File: src/rtl/updown_mod_counter_if.sv
// Control/status bundle for updown_mod_counter: count requests in, count and decoded flags out.
interface updown_mod_counter_if #(
    parameter int WIDTH = 8
);
    logic             clr;
    logic             load;
    logic [WIDTH-1:0] load_val;
    logic             incr;
    logic             decr;
    logic [WIDTH-1:0] cmp_val;
    logic [WIDTH-1:0] q;
    logic             at_max;
    logic             at_zero;
    logic             bnd;
    logic             match;

    modport master (
        output clr, load, load_val, incr, decr, cmp_val,
        input  q, at_max, at_zero, bnd, match
    );

    modport slave (
        input  clr, load, load_val, incr, decr, cmp_val,
        output q, at_max, at_zero, bnd, match
    );
endinterface

File: src/rtl/updown_mod_counter.sv
// Parametrised up/down modulo counter with wrap/saturate, clear, clamped load,
// boundary flags, a registered boundary-event pulse and a compare-match decode.
module updown_mod_counter #(
    parameter int WIDTH    = 8,
    parameter int MAX_VAL  = 255,
    parameter bit SATURATE = 1'b0
) (
    input  logic                 clk,
    input  logic                 rst_n,
    updown_mod_counter_if.slave  bus
);

    localparam logic [WIDTH-1:0] MAX_W = MAX_VAL[WIDTH-1:0];

    typedef enum logic [1:0] {
        OP_HOLD = 2'd0,
        OP_UP   = 2'd1,
        OP_DOWN = 2'd2
    } op_e;

    logic [WIDTH-1:0] q_q, q_d;
    logic             bnd_q, bnd_d;
    op_e              op;

    always_comb begin
        op = OP_HOLD;
        if (bus.incr && !bus.decr) begin
            op = OP_UP;
        end else if (bus.decr && !bus.incr) begin
            op = OP_DOWN;
        end
    end

    // Priority below reset: clear, then load, then the count step.
    always_comb begin
        q_d   = q_q;
        bnd_d = 1'b0;
        if (bus.clr) begin
            q_d = '0;
        end else if (bus.load) begin
            q_d = (bus.load_val > MAX_W) ? MAX_W : bus.load_val;
        end else begin
            unique case (op)
                OP_UP: begin
                    if (q_q == MAX_W) begin
                        bnd_d = 1'b1;
                        q_d   = SATURATE ? q_q : '0;
                    end else begin
                        q_d = q_q + WIDTH'(1);
                    end
                end
                OP_DOWN: begin
                    if (q_q == '0) begin
                        bnd_d = 1'b1;
                        q_d   = SATURATE ? q_q : MAX_W;
                    end else begin
                        q_d = q_q - WIDTH'(1);
                    end
                end
                default: begin
                    q_d   = q_q;
                    bnd_d = 1'b0;
                end
            endcase
        end
    end

    always_ff @(posedge clk) begin
        if (!rst_n) begin
            q_q   <= '0;
            bnd_q <= 1'b0;
        end else begin
            q_q   <= q_d;
            bnd_q <= bnd_d;
        end
    end

    assign bus.q       = q_q;
    assign bus.bnd     = bnd_q;
    assign bus.at_max  = (q_q == MAX_W);
    assign bus.at_zero = (q_q == '0);
    assign bus.match   = (q_q == bus.cmp_val);

endmodule

File: src/flat_wrapper.sv
// flat-port wrapper written by rule: the top's interface ports become plain ports
module updown_mod_counter_flat 
#(
    parameter int WIDTH    = 8,
    parameter int MAX_VAL  = 255,
    parameter bit SATURATE = 1'b0
)
  (clk, rst_n, bus_clr, bus_load, bus_load_val, bus_incr, bus_decr, bus_cmp_val, bus_q, bus_at_max, bus_at_zero, bus_bnd, bus_match);
  updown_mod_counter_if #(.WIDTH(WIDTH)) bus_i ();
  input  logic clk;
  input  logic rst_n;
  input wire logic [$bits(bus_i.clr)-1:0] bus_clr;
  input wire logic [$bits(bus_i.load)-1:0] bus_load;
  input wire logic [$bits(bus_i.load_val)-1:0] bus_load_val;
  input wire logic [$bits(bus_i.incr)-1:0] bus_incr;
  input wire logic [$bits(bus_i.decr)-1:0] bus_decr;
  input wire logic [$bits(bus_i.cmp_val)-1:0] bus_cmp_val;
  output wire logic [$bits(bus_i.q)-1:0] bus_q;
  output wire logic [$bits(bus_i.at_max)-1:0] bus_at_max;
  output wire logic [$bits(bus_i.at_zero)-1:0] bus_at_zero;
  output wire logic [$bits(bus_i.bnd)-1:0] bus_bnd;
  output wire logic [$bits(bus_i.match)-1:0] bus_match;
  assign bus_i.clr = bus_clr;
  assign bus_i.load = bus_load;
  assign bus_i.load_val = bus_load_val;
  assign bus_i.incr = bus_incr;
  assign bus_i.decr = bus_decr;
  assign bus_i.cmp_val = bus_cmp_val;
  assign bus_q = bus_i.q;
  assign bus_at_max = bus_i.at_max;
  assign bus_at_zero = bus_i.at_zero;
  assign bus_bnd = bus_i.bnd;
  assign bus_match = bus_i.match;
  updown_mod_counter #(.WIDTH(WIDTH), .MAX_VAL(MAX_VAL), .SATURATE(SATURATE)) u_core (.clk(clk), .rst_n(rst_n), .bus(bus_i));
endmodule
File: config.mk
export PLATFORM = asap7
export DESIGN_NAME = updown_mod_counter_flat
export DESIGN_NICKNAME = d
export VERILOG_FILES = /design/src/rtl/updown_mod_counter_if.sv /design/src/rtl/updown_mod_counter.sv /design/src/flat_wrapper.sv
export SDC_FILE = /design/constraint.sdc
export NUM_CORES = 1
export LEC_CHECK = 0
export ABC_AREA = 1
export BUFFER_PORTS_ARGS = -buffer_cell BUFx3_ASAP7_75t_R
export CAP_MARGIN = 20
export CORE_AREA = 1 1 6.8 7
export CORNER = WC
export DETAILED_ROUTE_END_ITERATION = 8
export DIE_AREA = 0 0 7.8 8
export GPL_ROUTABILITY_DRIVEN = 0
export MAX_ROUTING_LAYER = M5
export PLACE_DENSITY = 0.75
export SETUP_SLACK_MARGIN = 30.0
export SYNTH_ARGS = -nofsm -noshare
export SYNTH_HDL_FRONTEND = slang
export SYNTH_SLANG_ARGS = --single-unit
File: constraint.sdc
# times in ps, capacitances in fF
create_clock -name clk -period 310 [get_ports clk]
set_clock_uncertainty 10 [all_clocks]
set_input_delay 46.5 -clock clk [delete_from_list [all_inputs] [get_ports clk]]
set_output_delay 46.5 -clock clk [all_outputs]
set_load 2 [all_outputs]
* Yosys cells after proc, flatten, opt, wreduce, memory -nomap -nowiden
Cells that the tools add are included.
** Cells by class
- Add/sub/neg operators :: 2
- Eq/ne operators :: 4
- Multiplexer cells :: 9
- Bitwise logic cells :: 1
- Reductions and logical operators :: 8
** Operators by type and width (count)
- 2-to-1 mux 8 bit :: 3
- case mux 8 bit (2 select lines) :: 1
- adder 8 x 1 -> 8 bit (second input constant) :: 1
- equality test 8 bit :: 1
- equality test 8 bit (second input constant) :: 1
- logical NOT 8 bit :: 1
- subtractor 8 x 1 -> 8 bit (second input constant) :: 1
- 2-to-1 mux 2 bit :: 2
- nonzero test 3 bit :: 1
- OR reduction 3 bit :: 1
- equality test 2 x 1 -> 1 bit (second input constant) :: 1
- equality test 2 bit (second input constant) :: 1
- logical AND 1 bit :: 2
- logical NOT 1 bit :: 2
- 2-to-1 mux 1 bit :: 2
- case mux 1 bit (2 select lines) :: 1
- OR reduction 2 bit :: 1
- NOT 1 bit :: 1
** Word-level totals
- Register bits after elaboration :: 9
- Output and inout port bits :: 12

* Longest topological paths before layout
Gate-level depths: netlist (run 1).
- Depth in word-level cells :: 7
- Depth in mapped cells :: 8
- Gate-level depth less buffers :: 7

* Worst setup path before layout (run 1)
No wires, ideal clock.
- Path type :: register -> register
- From :: register u_core.q_q[1], in the netlist u_core.bus.q[1]
- To :: register u_core.q_q[4], in the netlist u_core.bus.q[4]
- Setup time :: 30.0 ps
- Data arrival time :: 308.7 ps
- Data required time :: 270.0 ps
- Path slack :: -38.8 ps
- Stages on the path, launching flop included :: 7
- Buffers on the path :: 0
- Clock period less this slack :: 348.8 ps
- Cells stage by stage :: DFFHQNx1 NOR2x2 NAND2x2 OAI21x1 AO21x1 AND2x2 AOI21x1
** On the way
- Word-level cells in the longest chain between the ends :: 4
- Elaborated cells on any way between the ends :: 8
** RTL lines
- start, declared :: RTL line updown_mod_counter.sv:21 : logic [WIDTH-1:0] q_q, q_d;
- start signal, assigned :: RTL line updown_mod_counter.sv:73 : q_q <= q_d;
- subtractor 8 x 1 -> 8 bit, or another cell as far along :: RTL line updown_mod_counter.sv:57 : q_d = q_q - WIDTH'(1);
- 2-to-1 mux 8 bit (on tied branches) :: RTL line updown_mod_counter.sv:53, updown_mod_counter.sv:45
- case mux 8 bit (2 select lines) * :: RTL line updown_mod_counter.sv:43 : unique case (op)
- 2-to-1 mux 8 bit * :: RTL line updown_mod_counter.sv:40 : end else if (bus.load) begin
Every way passes the cells marked *; elsewhere a longest branch is shown, timed or not.
A chain may end at the register's enable or synchronous reset.

* Worst setup path in the final report (run 1)
- From :: register u_core.q_q[4], in the netlist u_core.bus.q[4]
- To :: output port bus_match
** On the way
- Word-level cells in the longest chain between the ends :: 1
** RTL lines
- equality test 8 bit :: RTL line updown_mod_counter.sv:82 : assign bus.match = (q_q == bus.cmp_val);
- end, declared :: RTL line flat_wrapper.sv:22 : output wire logic [$bits(bus_i.match)-1:0] bus_match;
No other way between the ends.

==> results of run 1 <==
## worst min-delay path: stages
cell     delay [ps]
BUFx3            22
AOI22x1          14
AOI21x1          14
## cell families (layout without fill, tap and decap cells)
| logic type | count (synthesis) | in the layout | synth area share |
|---|---|---|---|
| buffers and inverters | 27 | 107 | 0.108 |
| XOR/XNOR | 11 | 11 | 0.118 |
| flip-flops | 9 | 9 | 0.174 |
| AND/OR/NAND/NOR | 50 | 50 | 0.348 |
| AO/OA/AOI/OAI | 34 | 34 | 0.252 |
## layer usage
layer,up-vias,part of all wire,global-route usage
M4,17,0.087,0.0142
M5,0,0.042,0.0358
M3,90,0.50,0.167
M7,-,0,-
M1,576,-,-
M6,0,0,-
M2,769,0.37,0.178
## final cells by class
type,instances,share of cell area
tap,42,0.0490
clock buffer,4,0.0117
inverter,21,0.0513
timing repair buffer,82,0.337
sequential,9,0.106
multi-input combinational,95,0.445
## worst min path at each step
stage / slack (ps) / depth (start not counted) / end / startpoint
6_report: 5 / 3 / u_core.bus.q[5] / bus_load_val[5]
5_1_grt: 4 / 3 / u_core.bus.q[6] / bus_load_val[6]
4_1_cts: 6 / 3 / u_core.bus.q[5] / bus_load_val[5]
3_5_place_dp: 73 / 3 / u_core.bus.q[5] / bus_load_val[5]
3_3_place_gp: 72 / 3 / u_core.bus.q[5] / bus_load_val[5]
2_1_floorplan: 47 / 2 / u_core.bus.q[3] / bus_load_val[3]
## where the power goes
part / internal (W) / leakage, nW / total [W] / switching [W]
Clock: 0.0000101 / 3.77 / 0.0000210 / 0.0000108
Sequential: 0.0000286 / 24.2 / 0.0000298 / 0.00000117
Combinational: 0.0000304 / 367 / 0.0000549 / 0.0000241
## cell usage after synthesis
cell type,instances,area share
XOR2x1,1,0.012
OAI21x1,9,0.070
DFFHQNx1,9,0.17
NOR2x2,3,0.029
OR3x1,1,0.0058
INVx2,2,0.0077
NOR2x1,10,0.058
BUFx3,2,0.012
OR5x1,1,0.0077
BUFx2,1,0.0048
INVx3,1,0.0048
NAND3x1,4,0.043
INVx1,18,0.052
OR2x2,1,0.0058
AO21x1,8,0.046
AND2x4,1,0.0097
AOI22x1,4,0.039
NAND2x1,14,0.081
NAND2x2,5,0.048
OA21x2,3,0.020
XOR2x2,2,0.021
AND2x2,4,0.023
AND3x1,4,0.023
BUFx6f,2,0.019
OR4x1,2,0.014
AOI21x1,10,0.077
XNOR2x2,8,0.085
BUFx4f,1,0.0077
## timing repair
item                       in CTS  in global routing
setup endpoints to repair      20                 20
pin swaps                      23                 18
setup buffers                  13                 13
hold buffers                    0                  0
gates cloned                    0                  0
gates resized for setup        58                 15
## state kept, by name, indices dropped and copies added, names as in the netlist
| signal | count |
|---|---|
| u_core.bus.bnd | 1 |
| u_core.bus.q | 8 |
## layout by cell type (no fill, tap or decap), drive strengths merged, types with 5 or more instances in the layout
master,count
NAND2,19
NOR2,13
AOI21,10
AO21,8
INV,21
BUF,86
DFFHQN,9
OAI21,9
AND2,5
XNOR2,8
## per-stage QoR
step,setup WS (ps),power (W)
after detailed placement,-28.2,0.0000723
after global placement,-26.8,0.0000718
final,-82.7,0.000106
after global routing,-92.1,0.000108
after floorplan,-14.2,0.0000591
after CTS,-86.6,0.000100
==> metrics, run 1 <==
status complete, but fails checks; violated checks setup timing; I/O Pins 34; CTS tree done; IO Port Bufs 33; Critical Path End bus_match; cts bufs inserted 3; Tot GR Track Use 0.106; CP arrival 336 ps; Non-Filler Instances 253; Syn Area/Cell 0.115 um2; syn_nets 153; R2R depth 9; final hold vios 0; Top delay family on crit path flip-flops; max-slew violations 0; Largest stage delay, worst path 107 ps; largest net degree at the start of global routing 9; R2R Setup Slk -52 ps; WP buf/inv 1; maximum capacitance violations 0; Critical Path Start Type flip-flop; post-synthesis register bit count 9; RSZ-0062 raised after global routing true; setup ws final -82.7 ps; total gr overflow 0; Die W a little under 8 um; core area ~32 um2; FF-to-FF Start u_core.bus.q[0]; Cells after Synth 131; Yosys Warn Count 1; # diodes 0; R2R Path End u_core.bus.q[3]; flip-flop and latch area between 2 and 3 um2; area of the multi-input gates about 11 um2; placed cells 224; cell at the slowest stage of the critical path DFFHQNx1; placed wire-length estimate slightly below 300 um; crit-path max FO 4; HP Class in2reg; hold slack about 4.9 ps; routed length on M4 37 um; DR DRC count 0; Starting Density 0.465; VDD IR-drop max 3090 uV; final core occ 0.770; leakage power 395 nW; Initial DRC Count 22; Slew headroom 0.693; Detail Route Antenna Nets 0; # rows 21; Area Growth Syn to Fin 65.7%; Final Routed Wirelength 426 um; Netlist cell types 28; fin crit period a little under 400 ps; Achievable Freq 2550 MHz; crit path from u_core.bus.q[4]; routed len/inst 1.68 um; power per cell area around 4200 nW/um2; Longest Clk Path Bufs 2; clock latency on the worst-skew pair approximately 60 ps; Die ar. between 60 and 70 um2; Final Instance Area 25.0 um2; post-layout net count 234; Via density roughly 5.7; register area share after synthesis 0.174; Worst-Margin Slew 98.1 ps; Vias approximately 1500; crit share post-route 1.27; placed inst area 20.6 um2; WL M3 213 um; share of cells above drive strength 1 0.602; # setup viols final 19; Worst setup EP type primary output; synthesized cell area about 15 um2; first-pass GRT wire length 633 um; CTS Sinks 9; root buf cell BUFx2; Crit path depth 4; Die Y 8 um; number of H-tree levels 1; critical path required time 254 ps; WL M2 156 um; Worst-path clk slew 30 ps; DR pass1 iterations 2; Fill cells 147; vias in the first global route 1362; setup_tns -750 ps; WS Path Type reg2out; CP cell instances XNOR2x2, OR4x1, NOR2x1, BUFx3
(Power assumes the default switching activity.)
==> inputs of run 2 (changes only) <==
--- a/config.mk
+++ b/config.mk
@@ -14,7 +14,7 @@
 export DIE_AREA = 0 0 7.8 8
 export GPL_ROUTABILITY_DRIVEN = 0
 export MAX_ROUTING_LAYER = M5
-export PLACE_DENSITY = 0.75
+export PLACE_DENSITY = 0.79
 export SETUP_SLACK_MARGIN = 30.0
 export SYNTH_ARGS = -nofsm -noshare
 export SYNTH_HDL_FRONTEND = slang
==> run 2 against run 1 <==
Compared with the run above:
- the run still ends with setup timing unresolved
- combinational power increased by 3%
- final area increased by 1.3%
- maximum frequency decreased by 1.3%
- critical endpoint unchanged
==> metrics, run 2 (synthesis results as in run 1) <==
status complete, but fails checks; violated checks setup timing; final hold vios 0 (unchanged); post-layout net count 242 (+3.4%); R2R Path End u_core.bus.q[6]; HP Class in2reg; leakage power 402 nW (+1.8%); RSZ-0062 raised after global routing true; Worst-Margin Slew 98.9 ps (+0.797 ps); Non-Filler Instances 261 (+3.2%); commonest non-fill, non-tap cell in the layout BUFx3; crit path from u_core.bus.q[3]; CTS tree done; Via density 5.63 (-1.9%); DR DRC count 0 (unchanged); first-pass GRT wire length 633 um (unchanged); placed inst area 20.7 um2 (+0.35%); Vias 1470 (+1.2%); Die Y 8 um (unchanged); Worst-path clk slew 32 ps (+2 ps); commonest non-fill, non-tap cells in the layout 38 x BUFx3, 31 x BUFx2, 24 x BUFx6f, 13 x NAND2x1, 12 x INVx1; Pwr Total 0.000107 W (+1.6%); routed length on M4 38 um (+2.7%); Fill cells 140 (-4.8%); crit-path max FO 5 (+1); Critical Path Start Type flip-flop; DR pass1 iterations 2 (unchanged); Critical Path End bus_match; clock latency on the worst-skew pair 59 ps (about the same); # diodes 0 (unchanged); CP arrival 341 ps (+5 ps); placed cells 224 (unchanged); I/O Pins 34 (unchanged); placed wire-length estimate 285 um (-2.7%); IO Port Bufs 33 (unchanged); share of cells above drive strength 1 0.607 (+0.00541); Die ar. 62.4 um2 (unchanged); Area Growth Syn to Fin 67.8%; Detail Route Antenna Nets 0 (unchanged); Tot GR Track Use 0.105 (-0.000586); combinational share of power 0.527 (+0.007); switching power 0.0000364 W (+0.72%); R2R depth 10 (+1); Longest Clk Path Bufs 2 (unchanged); crit share post-route 1.28 (+0.0162); Clock power frac 0.195 (-0.003); # rows 21 (unchanged); cts bufs inserted 3 (unchanged); setup ws final -87.7 ps (-5.01 ps); max FFs per register 8 (unchanged); CTS Sinks 9 (unchanged); Achievable Freq 2510 MHz (-1.3%); routed len/inst 1.70 um (+0.80%); maximum capacitance violations 0 (unchanged); vias in the first global route 1434 (+5.3%); number of H-tree levels 1 (unchanged); WS Path Type reg2out; area of the multi-input gates 11.0 um2 (-1.2%); total gr overflow 0 (unchanged); P_int 0.0000706 W (+2.1%); R2R Setup Slk -61 ps (-10 ps); core area 32.5 um2 (unchanged); FF-to-FF Start u_core.bus.q[0]; critical path required time 254 ps (about the same); sequential cell fraction of total power 0.279 (-0.003); # setup viols final 17 (-2); Slew headroom 0.691 (-0.00249); Hold Buf Count CTS 0 (unchanged); Die W 7.80 um (unchanged); setup_tns -709 ps (+42.0 ps); Final Instance Area 25.3 um2 (+1.3%); WL M3 225 um (+5.6%); root buf cell BUFx2; max-slew violations 0 (unchanged); Initial DRC Count 9 (-59%); VDD IR-drop max 2660 uV (-14%); power per cell area 4240 nW/um2 (+0.36%); Sw Share 0.339 (-0.00314); largest net degree at the start of global routing 9 (unchanged); WL M2 156 um (unchanged); Starting Density 0.465 (unchanged); flip-flop and latch area 2.64 um2 (unchanged); Top Metal Used M5; dpl ws -31.6 ps (-3.47 ps); Worst setup EP type primary output; Final Routed Wirelength 443 um (+4.0%); fin crit period 398 ps (+5.01 ps)
[run 2: how the worst min path moves through the flow]
stage | from | endpoint | slack, ps | depth (start not counted)
global placement | bus_load_val[5] | u_core.bus.q[5] | 72 | 3
finish | bus_load_val[5] | u_core.bus.q[5] | 3 | 3
CTS | bus_load_val[5] | u_core.bus.q[5] | 4 | 3
floorplan | bus_load_val[3] | u_core.bus.q[3] | 47 | 2
global route | bus_load_val[3] | u_core.bus.q[3] | 6 | 3
detailed placement | bus_load_val[5] | u_core.bus.q[5] | 73 | 3
[run 2: metrics by stage]
| step | hold WS [ps] | utilization |
|---|---|---|
| after detailed placement | 73.0 | 0.637 |
| after floorplan | 46.7 | - |
| after global placement | 72.2 | 0.637 |
| after CTS | 4.13 | 0.720 |
| after global routing | 6.11 | 0.780 |
| final | 2.92 | 0.780 |
[run 2: repair_timing]
action	CTS	global route
pin swaps	12	13
setup buffers	18	17
resized for setup	44	26
gates cloned	0	0
endpoints found under the setup margin	19	19
[run 2: worst max-delay path, cell delays in order (launching register included)]
cell and delay [ps]:
DFFHQNx1 109, XNOR2x2 66, OR4x1 61, NOR2x1 17, BUFx3 29
[run 2: final cells by class]
class                      count  share of cell area
multi-input combinational     95               0.435
timing repair buffer          90               0.352
inverter                      21              0.0495
tap                           42              0.0484
clock buffer                   4              0.0115
sequential                     9               0.104
[run 2: power by group through the flow]
stage / clock (W) / combinational [W] / sequential (W)
after global routing: 0.0000215 / 0.0000585 / 0.0000300
after global placement: 0 / 0.0000408 / 0.0000312
after floorplan: 0 / 0.0000284 / 0.0000307
after CTS: 0.0000206 / 0.0000489 / 0.0000300
after detailed placement: 0 / 0.0000413 / 0.0000312
final: 0.0000209 / 0.0000565 / 0.0000299
[run 2: layer usage]
metal / global-route usage / vias to the layer above
M1: - / 593
M2: 0.161 / 772
M3: 0.176 / 82
M4: 0.0203 / 23
M5: 0.0331 / 0
M6: - / 0
M7: - / -
==> inputs of run 3 (changes only) <==
--- a/config.mk
+++ b/config.mk
@@ -5,16 +5,15 @@
 export SDC_FILE = /design/constraint.sdc
 export NUM_CORES = 1
 export LEC_CHECK = 0
-export ABC_AREA = 1
 export BUFFER_PORTS_ARGS = -buffer_cell BUFx3_ASAP7_75t_R
 export CAP_MARGIN = 20
-export CORE_AREA = 1 1 6.8 7
+export CORE_AREA = 1 1 6.4 6.6
 export CORNER = WC
 export DETAILED_ROUTE_END_ITERATION = 8
-export DIE_AREA = 0 0 7.8 8
+export DIE_AREA = 0 0 7.4 7.6
 export GPL_ROUTABILITY_DRIVEN = 0
 export MAX_ROUTING_LAYER = M5
-export PLACE_DENSITY = 0.79
+export PLACE_DENSITY = 0.78
 export SETUP_SLACK_MARGIN = 30.0
 export SYNTH_ARGS = -nofsm -noshare
 export SYNTH_HDL_FRONTEND = slang
==> run 3 against run 2 <==
Compared with the run above:
- the run still ends with setup timing unresolved
- synthesized cell count down 21%
- area after synthesis shrank 17%
- critical endpoint is now bus_at_max
- clock power fell by 2%
- global-route usage decreased by 1.5 points
- critical path type unchanged
- setup slack got worse by 0.88 ps
- clock-buffer cell count unchanged
- core utilization is 6.4 points lower
==> metrics, run 3 <==
Fill cells 137 (-2.1%); WL M3 173 um (-23%); total gr overflow 0 (unchanged); # diodes 0 (unchanged); I/O Pins 34 (unchanged); Syn Area/Cell 0.122 um2 (+5.9%); commonest non-fill, non-tap cells in the layout 39 x BUFx3, 22 x BUFx6f, 14 x BUFx2, 9 x XOR2x2, 9 x DFFHQNx1; switching power 0.0000284 W (-22%); max-slew violations 0 (unchanged); Via density 5.79 (+2.9%); async set-reset flop share out of synthesis 0 (unchanged); violated checks setup timing; maximum capacitance violations 0 (unchanged); syn_nets 125 (-18%); Initial DRC Count 3 (-6); vias in the first global route 1191 (-17%); fin crit period 399 ps (+0.878 ps); Die ar. 56.2 um2 (-9.9%); sequential cell fraction of total power 0.302 (+0.023); CTS tree done; WP buf/inv 3 (+2); WS Path Type reg2out; CTS Sinks 9 (unchanged); cell at the slowest stage of the critical path DFFHQNx1; Final Instance Area 20.7 um2 (-18%); power per cell area 4710 nW/um2 (+11%); combinational share of power 0.488 (-0.039); # rows 20 (-4.8%); post-layout net count 191 (-21%); largest net degree at the start of global routing 11 (+2); Hold Buf Count CTS 0 (unchanged); post-synthesis register bit count 9 (unchanged); Starting Density 0.435 (-0.0296); crit-path max FO 3 (-2); Cells after Synth 103 (-21%); Non-Filler Instances 208 (-20%); Clock power frac 0.210 (+0.015); cts bufs inserted 3 (unchanged); placed cells 185 (-17%); Critical Path Start Type flip-flop; number of H-tree levels 1 (unchanged); Tot GR Track Use 0.0905 (-0.0149); Detail Route Antenna Nets 0 (unchanged); crit path from u_core.bus.q[1]; Longest Clk Path Bufs 2 (unchanged); Sw Share 0.291 (-0.0482); # setup viols final 15 (-2); Worst-Margin Slew 51.7 ps (-47.2 ps); P_int 0.0000689 W (-2.4%); setup ws final -88.6 ps (-0.878 ps); critical path required time 254 ps (about the same); RSZ-0062 raised after global routing true; DR pass1 iterations 2 (unchanged); VDD IR-drop max 2680 uV (+0.88%); share of cells above drive strength 1 0.667 (+0.0594); Synth area leaders DFFHQNx1 21%, XOR2x2 11%, AO22x1 6.3%; placed inst area 17.1 um2 (-17%); count leader, synth INVx1; routed len/inst 1.57 um (-7.4%); root buf cell BUFx2; leakage power 325 nW (-19%); Top delay family on crit path buffers and inverters; commonest non-fill, non-tap cell in the layout BUFx3; clock latency on the worst-skew pair 59 ps (about the same); synthesized cell area 12.6 um2 (-17%); largest area contributor in the netlist DFFHQNx1; Crit path depth 5 (+1); R2R depth 8 (-2); final hold vios 0 (unchanged); HP Class in2reg; Worst setup EP type primary output; Critical Path End bus_at_max; IO Port Bufs 33 (unchanged); Vias 1205 (-18%); Netlist cell types 33 (+18%); Die Y 7.60 um (-5.0%); status complete, but fails checks; placed wire-length estimate 245 um (-14%); R2R Setup Slk -82 ps (-20 ps); FF-to-FF Start u_core.bus.q[1]; WL M2 108 um (-31%); Worst-path clk slew 31 ps (about the same); Most common cell on crit path BUFx3; first-pass GRT wire length 501 um (-21%); core area 28.9 um2 (-11%); Die W 7.40 um (-5.1%); Achievable Freq 2510 MHz (-0.22%); Slew headroom 0.838 (+0.147); Area Growth Syn to Fin 64.6%; Yosys Warn Count 1 (unchanged); register area share after synthesis 0.209 (+0.0349); Synth top cells by count 14 x INVx1, 9 x DFFHQNx1, 9 x XOR2x2; routed length on M4 27 um (-29%); CP arrival 342 ps (about the same); R2R Path End u_core.bus.q[3]; Final Routed Wirelength 327 um (-26%); max FFs per register 8 (unchanged); crit share post-route 1.29 (+0.00283); Synth top area share 0.209 (+0.0349); Largest stage delay, worst path 90 ps (-19 ps); DR DRC count 0 (unchanged); CP cell instances BUFx3, OR4x2, BUFx3, NOR2x2, BUFx6f; top_reg_cell synth DFFHQNx1
## run 3: power by group through the flow
stage | registers [W] | logic, W | clock network (W)
2_1_floorplan | 0.0000308 | 0.0000238 | 0
3_3_place_gp | 0.0000307 | 0.0000345 | 0
3_5_place_dp | 0.0000307 | 0.0000348 | 0
4_1_cts | 0.0000294 | 0.0000433 | 0.0000198
5_1_grt | 0.0000295 | 0.0000491 | 0.0000211
6_report | 0.0000294 | 0.0000476 | 0.0000205
## run 3: worst min path at each step
stage / from / to / slack [ps] / cells past startpoint
after CTS: bus_clr / u_core.bus.q[6] / 16 / 3
final: rst_n / u_core.bus.q[2] / 19 / 2
after floorplan: bus_clr / u_core.bus.q[6] / 55 / 2
after detailed placement: bus_clr / u_core.bus.q[6] / 80 / 3
after global routing: rst_n / u_core.bus.q[2] / 18 / 2
after global placement: bus_clr / u_core.bus.q[6] / 79 / 3
## run 3: repair_timing
item                       in CTS  in global routing
pin swaps                       8                 14
gates resized for setup        38                 25
setup buffers                  10                  9
hold endpoints to repair        0                  0
setup endpoints to repair      20                 20
## run 3: area by class of cell
class | instances | area, um2 | share of cell area
Multi-Input combinational cell | 69 | 8.35 | 0.404
Timing Repair Buffer | 71 | 7.35 | 0.355
Sequential cell | 9 | 2.62 | 0.127
Tap cell | 40 | 1.17 | 0.0564
Inverter | 15 | 0.904 | 0.0437
Clock buffer | 4 | 0.292 | 0.0141
## run 3: cells by family (layout without fill, tap and decap cells)
| group | count (synthesis) | after routing | synth area share |
|---|---|---|---|
| simple gates | 32 | 32 | 0.248 |
| xor+xnor | 15 | 15 | 0.194 |
| compound gates | 22 | 22 | 0.208 |
| flops | 9 | 9 | 0.209 |
| buf+inv | 25 | 90 | 0.142 |
## run 3: layer usage
layer	share of wire	vias up	global-route usage
M7	0	-	-
M6	0	0	-
M1	-	481	-
M2	0.33	625	0.138
M5	0.055	0	0.0299
M4	0.083	23	0.0226
M3	0.53	76	0.146
## run 3: per-stage QoR
stage                     TNS, ps  utilization  setup slack [ps]  hold WS [ps]   power, W
final                        -878        0.717             -88.6          18.6  0.0000975
after floorplan              -336            -             -78.4          54.5  0.0000546
after global placement       -238        0.591             -40.5          78.9  0.0000652
after global routing         -983        0.717             -94.6          18.0  0.0000996
after detailed placement     -267        0.591             -44.8          80.0  0.0000656
after CTS                    -715        0.670             -80.9          15.9  0.0000926
## run 3: worst reg2reg max path: cells and delay by family (launching register included)
| family | cells | stage delay (ps) |
|---|---|---|
| and+or+nand+nor | 1 | 42 |
| buffers and inverters | 4 | 109 |
| xor gates and xnor gates | 1 | 54 |
| DFF | 1 | 90 |
| AOI/OAI and AO/OA | 2 | 82 |
